$ cat src/rtl/clkdiv_pkg.sv
// Shared constants and helpers for the programmable clock divider.
package clkdiv_pkg;

    localparam int unsigned CLK_SYS_HZ    = 100_000_000;
    localparam int          CNT_WIDTH_DEF = 32;

    // Half-period terminal count that yields output frequency f from the system clock.
    function automatic int unsigned div_for_hz(input int unsigned f);
        return CLK_SYS_HZ / (2 * f) - 1;
    endfunction

endpackage

$ cat src/rtl/clkdiv_reload_ctrl.sv
// Divide-value reload control: shadow register, pending flag and active-value mux.
// The active value only changes on a half-period boundary (tc) while running, or
// immediately while frozen, so the divided output never sees a shortened half-period.
module clkdiv_reload_ctrl
    import clkdiv_pkg::*;
#(
    parameter int          CNT_WIDTH   = CNT_WIDTH_DEF,
    parameter int unsigned DEFAULT_DIV = 1561
) (
    input  logic                 clk,
    input  logic                 reset,
    input  logic                 enable,
    input  logic                 load,
    input  logic                 tc,
    input  logic [CNT_WIDTH-1:0] div_value,
    output logic [CNT_WIDTH-1:0] div_active,
    output logic                 reload_pending,
    output logic                 clear_cnt
);

    localparam logic [CNT_WIDTH-1:0] DEF_DIV = CNT_WIDTH'(DEFAULT_DIV);

    logic [CNT_WIDTH-1:0] shadow_q, shadow_d;
    logic [CNT_WIDTH-1:0] active_q, active_d;
    logic                 pend_q, pend_d;

    // Next-state selection for shadow, active value and pending flag.
    always_comb begin
        shadow_d = shadow_q;
        active_d = active_q;
        pend_d   = pend_q;
        if (!enable) begin
            // Frozen: a load takes effect at once and restarts the half-period.
            if (load) begin
                shadow_d = div_value;
                active_d = div_value;
                pend_d   = 1'b0;
            end
        end else if (tc) begin
            // Boundary: a same-cycle load wins over any older pending value.
            if (load) begin
                shadow_d = div_value;
                active_d = div_value;
            end else if (pend_q) begin
                active_d = shadow_q;
            end
            pend_d = 1'b0;
        end else if (load) begin
            shadow_d = div_value;
            pend_d   = 1'b1;
        end
    end

    // Register state with synchronous reset to the default divide.
    always_ff @(posedge clk) begin
        if (reset) begin
            shadow_q <= DEF_DIV;
            active_q <= DEF_DIV;
            pend_q   <= 1'b0;
        end else begin
            shadow_q <= shadow_d;
            active_q <= active_d;
            pend_q   <= pend_d;
        end
    end

    assign div_active     = active_q;
    assign reload_pending = pend_q;
    assign clear_cnt      = !enable && load;

endmodule

$ cat src/rtl/clkdiv_prog.sv
// Runtime-programmable 50%-duty clock divider with rise/fall strobes.
// Half-period is div_active+1 clk cycles; output toggles only at terminal count.
module clkdiv_prog
    import clkdiv_pkg::*;
#(
    parameter int          CNT_WIDTH   = CNT_WIDTH_DEF,
    parameter int unsigned DEFAULT_DIV = div_for_hz(32_000)
) (
    input  logic                 clk,
    input  logic                 reset,
    input  logic                 enable,
    input  logic [CNT_WIDTH-1:0] div_value,
    input  logic                 load,
    output logic                 divided_clk,
    output logic                 tick_rise,
    output logic                 tick_fall,
    output logic                 reload_pending,
    output logic [CNT_WIDTH-1:0] div_active
);

    logic [CNT_WIDTH-1:0] cnt_q, cnt_d;
    logic                 dclk_q, dclk_d;
    logic                 rise_q, rise_d;
    logic                 fall_q, fall_d;
    logic                 tc;
    logic                 clear_cnt;

    // >= rather than == so a stray counter value can never run past the boundary.
    assign tc = enable && (cnt_q >= div_active);

    clkdiv_reload_ctrl #(
        .CNT_WIDTH   (CNT_WIDTH),
        .DEFAULT_DIV (DEFAULT_DIV)
    ) u_reload (
        .clk            (clk),
        .reset          (reset),
        .enable         (enable),
        .load           (load),
        .tc             (tc),
        .div_value      (div_value),
        .div_active     (div_active),
        .reload_pending (reload_pending),
        .clear_cnt      (clear_cnt)
    );

    // Counter, output toggle and strobes all decided from the same tc.
    always_comb begin
        cnt_d  = cnt_q;
        dclk_d = dclk_q;
        rise_d = 1'b0;
        fall_d = 1'b0;
        if (clear_cnt) begin
            cnt_d = '0;
        end else if (tc) begin
            cnt_d  = '0;
            dclk_d = ~dclk_q;
            rise_d = ~dclk_q;
            fall_d = dclk_q;
        end else if (enable) begin
            cnt_d = cnt_q + 1'b1;
        end
    end

    // Register counter, divided clock and strobes; reset overrides everything.
    always_ff @(posedge clk) begin
        if (reset) begin
            cnt_q  <= '0;
            dclk_q <= 1'b0;
            rise_q <= 1'b0;
            fall_q <= 1'b0;
        end else begin
            cnt_q  <= cnt_d;
            dclk_q <= dclk_d;
            rise_q <= rise_d;
            fall_q <= fall_d;
        end
    end

    assign divided_clk = dclk_q;
    assign tick_rise   = rise_q;
    assign tick_fall   = fall_q;

endmodule

$ cat config.mk
export PLATFORM = ihp-sg13g2
export DESIGN_NAME = clkdiv_prog
export DESIGN_NICKNAME = d
export VERILOG_FILES = /design/src/rtl/clkdiv_pkg.sv /design/src/rtl/clkdiv_reload_ctrl.sv /design/src/rtl/clkdiv_prog.sv
export SDC_FILE = /design/constraint.sdc
export NUM_CORES = 1
export LEC_CHECK = 0
export BUFFER_PORTS_ARGS = -buffer_cell sg13g2_buf_2
export CAP_MARGIN = 10
export CORE_MARGIN = 20
export CORE_UTILIZATION = 35
export CTS_CLUSTER_SIZE = 4
export DETAILED_ROUTE_END_ITERATION = 6
export RECOVER_POWER = 25
export SETUP_SLACK_MARGIN = 0.3
export SLEW_MARGIN = 40
export SYNTH_ARGS = -nofsm -noshare
export SYNTH_HDL_FRONTEND = slang
export SYNTH_SLANG_ARGS = --single-unit
$ cat constraint.sdc
create_clock -name clk -period 1.92 [get_ports clk]
set_clock_uncertainty 0.15 [all_clocks]
set_input_delay 0.096 -clock clk [delete_from_list [all_inputs] [get_ports clk]]
set_output_delay 0.096 -clock clk [all_outputs]
set_load 0.01 [all_outputs]
==> results of run 1 <==
-- worst paths after layout --
| path | startpoint | end | slack, ns | cells after the start |
|---|---|---|---|---|
| setup / recovery | cnt_q[15] | u_reload.div_active[30] | 0.02 | 12 |
| hold / removal | enable | cnt_q[3] | 0.05 | 5 |
| setup reg to reg | cnt_q[15] | u_reload.div_active[30] | 0.02 | 12 |
| hold reg to reg | u_reload.div_active[13] | u_reload.div_active[13] | 0.15 | 2 |
-- stage by stage --
step	hold WS (ns)	std cells	utilization [%]
floorplan	0.0559	731	-
global placement	0.132	853	43.3
detailed placement	0.134	853	43.3
CTS	0.00732	931	49.5
global route	0.0262	938	50.5
finish	0.0513	938	50.5
-- sequential cells by signal (all words and copies together) (netlist names) --
signal,flops
u_reload.shadow_q,32
tick_fall,1
u_reload.reload_pending,1
divided_clk,1
u_reload.div_active,32
cnt_q,32
tick_rise,1
-- area by class of cell --
| cell class | count | area share, % |
|---|---|---|
| Multi-Input combinational cell | 455 | 35.9 |
| Inverter | 24 | 0.928 |
| Tie cell | 100 | 5.08 |
| Clock buffer | 17 | 5.25 |
| Timing Repair Buffer | 230 | 17.8 |
| Sequential cell | 100 | 34.6 |
| Clock inverter | 12 | 0.458 |
-- layer usage --
| layer | wire (um) | part of all wire, % |
|---|---|---|
| Metal3 | 9350 | 43 |
| Metal2 | 12100 | 55 |
| Metal4 | 468 | 2.1 |
| Metal5 | 0 | 0 |
-- timing repair --
item	4_1_cts	5_1_grt
hold buffers	33	1
resized for setup	49	31
endpoints found under the setup margin	68	68
hold endpoints to repair	61	1
pin swaps	48	17
setup buffers	16	6
-- power by group through the flow --
stage / Clock [mW] / Combinational (mW) / Sequential (mW)
after floorplan: 0 / 0.274 / 2.97
after global placement: 0 / 0.447 / 2.97
after detailed placement: 0 / 0.451 / 2.97
after CTS: 1.96 / 0.529 / 2.95
after global routing: 2.04 / 0.605 / 2.96
final: 1.92 / 0.552 / 2.95
-- kinds of logic (layout without fill, tap and decap cells) --
kind of cell | count (synthesis) | count (layout) | synth area share, %
AO/OA/AOI/OAI | 100 | 100 | 9.32
XOR/XNOR | 44 | 44 | 6.30
buffers and inverters | 76 | 283 | 5.62
flip-flops | 100 | 100 | 48.3
multiplexers | 33 | 33 | 5.90
other | 1 | 100 | 0.0715
AND/OR/NAND/NOR | 278 | 278 | 24.5
-- cells in the final DEF (no fill, tap or decap), drive strengths merged, types with 2 or more instances in the layout --
master and n:
nor2b 17, nor4 7, dlygate4sd3 34, a21oi 71
nand2b 55, tiehi 100, nand2 47, xnor2 25
and4 7, nand3 13, xor2 19, mux2 33
dfrbpq 100, buf 213, o21ai 20, a21o 2
nand4 11, a22oi 2, a221oi 5, or4 2
nor3 65, nor2 43, inv 36, and2 6
and3 3
-- worst register-to-register path, delay by kind of cell (launching register included) --
kind                   cells  stage delay, ns
AOI/OAI and AO/OA          4            0.51
buffers and inverters      4            0.48
DFF                        1            0.20
and+or+nand+nor            4            0.43
==> impl_metrics.yaml, run 1 <==
drt:
  wire_per_inst_um: 23.4
  drc: 0
  drtAntennaViolNets: 0
  routed_via_density: 5.36
  firstDrtPassIters: 4
  finalWirelength_mm: 22.0
  drt_iter0_drc: 299
  via_count: 5029
power_and_ir_drop:
  power_density_nw_per_um2: 380
  p_clk_share_pct: 35.4
  switchingPower_mw: 0.971
  leakage_nw: 969
  ir_drop_mv: 5.38
  intPower_mw: 4.45
  comb_power_share_pct: 10.2
  p_total_mw: 5.43
  switching_share_pct: 17.9
  power_frac_seq_pct: 54.4
global_route:
  use_metal4_pct: 0
  gr-total-overflow: 0
  antenna_found_initial: 0
  grt_use_total_pct: 6.68
  grt_use_metal3_pct: 10.3
  grt_start_max_net_pins: 17
  grt_use_metal2_pct: 17.2
  busiest_layer: "Metal2"
  grt_pass1_wl_mm: 34.0
  grt_pass1_vias: 5235
placement:
  dp_slack_ns: -0.130
  dp_hpwl_mm: 17.0
  portBuffers: 71
  place.gp.congestion: 0.501
  placed_area_um2: 12200
worst_setup_path:
  max_stage_delay_ns: 0.24
  crit_chain: "nand2b_1 -> buf_1 -> o21ai_1 -> o21ai_1 -> a221oi_1 -> a221oi_1 -> buf_2 -> nor4_2 -> buf_4 -> buf_8 -> nor3_1 -> nor3_1"
  crit_type: "reg -> reg"
  cp_num_buf_inv: 4
  arrival_ns: 1.92
  endpoint_kind: "register"
  cp_slowest_cell: "a221oi_1"
  crit_required_ns: 1.94
  start_kind: "register"
  crit_family: "compound AO/OA/AOI/OAI gates"
  critPathMaxFanout: 8
synthesis:
  seq_area_frac_synth_pct: 48.3
  ys_ff_latch: 100
  avgSynthCellArea_um2: 16.1
  synth_cell_types: 32
  synth.cell_area_um2: 10100
  yosys_warnings: 1
  synth_top_area_share_pct: 48.3
  netlist_instances: 632
  synthMostInstantiatedCell: "dfrbpq_1"
  synth_common_cells: "100 x dfrbpq_1, 71 x a21oi_1, 65 x nor3_1, 55 x nand2b_1, 47 x nand2_1"
  synth_ff_type: "dfrbpq_1"
  ys_top_cells_by_area: "dfrbpq_1 48%, a21oi_1 6.3%, mux2_1 5.9%"
  synth.largest_area_cell: "dfrbpq_1"
floorplanning:
  die_w_um: 210
  core_region_area_um2: 28300
  pin_count: 72
  rows: 44
  tapcell.inserted: 0
  die_area_um2: 44200
  die_h_um: 210
  start_util_pct: 35.9
timing:
  maxSlewHeadroom_pct: 87.0
  slew_violations: 0
  drv_fanout: 1
  finalSetupTns_ns: 0
  min_period_ns: 1.90
  fin_crit_sh_pct: 99.0
  rsz0062_at_grt: "true"
  setup_slack_ns: 0.0197
  final-hold-violation-count: 0
  clock.fmax_mhz: 526
  setup_viol_count_final: 0
  worst_pin_slew_ns: 0.325
cts:
  cts_tree: "built"
  clk_pin_slew_ns: 0.03
  clock_sinks: 100
  ctsHtreeMaxLevel: 4
  insertion_delay_ns: 0.30
  root_buffer: "buf_8"
  cts_made_buffers: 17
  clockBufferDepth: 2
run_status:
  violations: "max-fanout violations"
  outcome: "finished with violations"
finish:
  drive_gt1_share_pct: 22.7
  num-fill-cells: 1611
  antenna_cells: 0
  area_growth_pct: 40.7
  final_cell_area_um2: 14300
  fin_nets: 964
  regArea_um2: 4940
  multiInputGateArea_um2: 5130
run:
  cap_violations: 0
worst_hold_path:
  min_path_type: "in -> reg"
Note: power is estimated with default switching activity, not from simulation.
==> inputs of run 2 (changes only) <==
--- a/config.mk
+++ b/config.mk
@@ -7,11 +7,10 @@
 export LEC_CHECK = 0
 export BUFFER_PORTS_ARGS = -buffer_cell sg13g2_buf_2
 export CAP_MARGIN = 10
-export CORE_MARGIN = 20
 export CORE_UTILIZATION = 35
 export CTS_CLUSTER_SIZE = 4
 export DETAILED_ROUTE_END_ITERATION = 6
-export RECOVER_POWER = 25
+export RECOVER_POWER = 50
 export SETUP_SLACK_MARGIN = 0.3
 export SLEW_MARGIN = 40
 export SYNTH_ARGS = -nofsm -noshare
==> run 2 against run 1 <==
Compared with the run above:
- largest cell class unchanged
- maximum frequency up 1.2%
- highest routed layer unchanged
- first-iteration DRC count decreased by 18%
- register-to-register slack gained 0.02 ns
- the flow still finishes with violations (max-fanout violations)
- largest power group unchanged
==> impl_metrics.yaml, run 2 (synthesis gave the netlist of run 1 again) <==
timing:
  final-hold-violation-count: 0
  maxSlewHeadroom_pct: 89.3
  slew_violations: 0
  drv_fanout: 1
  finalSetupTns_ns: 0
  min_period_ns: 1.88
  setup_viol_count_final: 0
  worst_pin_slew_ns: 0.269
  fin_crit_sh_pct: 97.8
  clock.fmax_mhz: 533
  rsz0062_at_grt: "true"
  setup_slack_ns: 0.0422
drt:
  drc: 0
  finalWirelength_mm: 22.2
  wl_metal2_mm: 12.7
  metal4_wirelength_um: 337
  wire_per_inst_um: 23.3
  drt_iter0_drc: 244
  firstDrtPassIters: 4
  via_count: 5205
  drtAntennaViolNets: 0
  wl_metal3_mm: 9.17
  routed_via_density: 5.46
worst_setup_path:
  max_stage_delay_ns: 0.21
  endpoint_kind: "register"
  arrival_ns: 1.92
  cp_slowest_cell: "a221oi_1"
  crit_family: "compound AO/OA/AOI/OAI gates"
  start_kind: "register"
  cp_num_buf_inv: 4
  critPathMaxFanout: 4
  crit_chain: "xnor2_1 -> nand4_1 -> o21ai_1 -> a221oi_1 -> a221oi_1 -> buf_2 -> a21oi_2 -> o21ai_1 -> buf_1 -> buf_1 -> buf_2 -> nor2_2"
  crit_required_ns: 1.96
  crit_type: "reg -> reg"
  r2r_slack_ns: 0.04
cts:
  root_buffer: "buf_8"
  ctsHtreeMaxLevel: 4
  cts_made_buffers: 17
  cts_tree: "built"
  clk_pin_slew_ns: 0.03
  clockBufferDepth: 2
  insertion_delay_ns: 0.30
  clock_sinks: 100
finish:
  final_common_cell: "buf_1"
  antenna_cells: 0
  drive_gt1_share_pct: 25.1
  area_growth_pct: 45.1
  utilization_pct: 52.1
  num-fill-cells: 1588
  fin_nets: 980
  mostFrequentLayoutCells: "135 x buf_1, 100 x tiehi, 80 x dfrbpq_1, 54 x nand2b_1, 51 x buf_2"
floorplanning:
  die_h_um: 205
  die_area_um2: 42100
  tapcell.inserted: 0
  rows: 44
  pin_count: 72
  core_region_area_um2: 28300
  die_w_um: 205
  start_util_pct: 35.9
global_route:
  use_metal4_pct: 0.169
  grt_use_metal3_pct: 10.6
  gr-total-overflow: 0
  grt_pass1_vias: 5300
  grt_use_total_pct: 7.10
  grt_pass1_wl_mm: 34.1
  busiest_layer: "Metal2"
  grt_use_metal2_pct: 18.5
  antenna_found_initial: 0
  grt_start_max_net_pins: 17
run:
  cap_violations: 0
power_and_ir_drop:
  ir_drop_mv: 9.30
  leakage_nw: 947
  power_density_nw_per_um2: 370
placement:
  dp_slack_ns: -0.0340
  portBuffers: 71
  dp_hpwl_mm: 16.5
  place.gp.congestion: 0.498
run_status:
  outcome: "finished with violations"
  violations: "max-fanout violations"
worst_hold_path:
  min_path_type: "in -> reg"
[run 2: cell types whose count changed in the layout (fill, tap and decap cells not counted), sizes merged]
cell         change
dlygate4sd3      +2
buf             +14
[run 2: final timing paths]
check / endpoint / cells after the start / startpoint
setup / recovery: u_reload.reload_pending / 12 / cnt_q[12]
hold / removal: cnt_q[3] / 5 / enable
setup reg to reg: u_reload.reload_pending / 12 / cnt_q[12]
hold reg to reg: u_reload.shadow_q[15] / 2 / u_reload.shadow_q[15]
[run 2: report_power, final]
group	internal [mW]	total (mW)	switching, mW
Combinational	0.296	0.588	0.292
Clock	1.27	1.92	0.647
Sequential	2.90	2.95	0.0414
Total	4.47	5.45	0.981
[run 2: worst min-delay path: stages]
cell and delay, ns:
buf_2 0.07, and4_1 0.09, buf_1 0.09, xnor2_1 0.09, nor2_2 0.03
[run 2: through the flow]
stage / hold slack, ns / power (mW) / instance area, um^2 / std cells
final: 0.0637 / 5.45 / 14700 / 954
after CTS: 0.0305 / 5.43 / 14200 / 946
after global placement: 0.130 / 3.40 / 12200 / 862
after global routing: 0.0799 / 5.62 / 14700 / 954
after floorplan: 0.0559 / 3.25 / 11200 / 731
after detailed placement: 0.136 / 3.41 / 12200 / 862
[run 2: layout make-up]
class,count,area [um^2],area share [%]
multi-input cells,455,5390,36.6
flip-flops and latches,100,4940,33.5
repair buffers,246,2720,18.5
clock buffers,17,749,5.09
tie cells,100,726,4.93
inverters,24,132,0.900
clock inverters,12,65.3,0.444
[run 2: metal layers]
layer / vias to the layer above / share of wire (%)
Metal1: 2761 / -
Metal2: 2349 / 57
Metal3: 95 / 41
Metal4: 0 / 1.5
Metal5: - / 0
[run 2: what timing repair did]
action	in CTS	in global routing
hold endpoints to repair	64	0
setup buffers	19	8
gates cloned	0	0
endpoints found under the setup margin	67	68
pin swaps	39	67
hold buffers	36	0
resized for setup	68	87
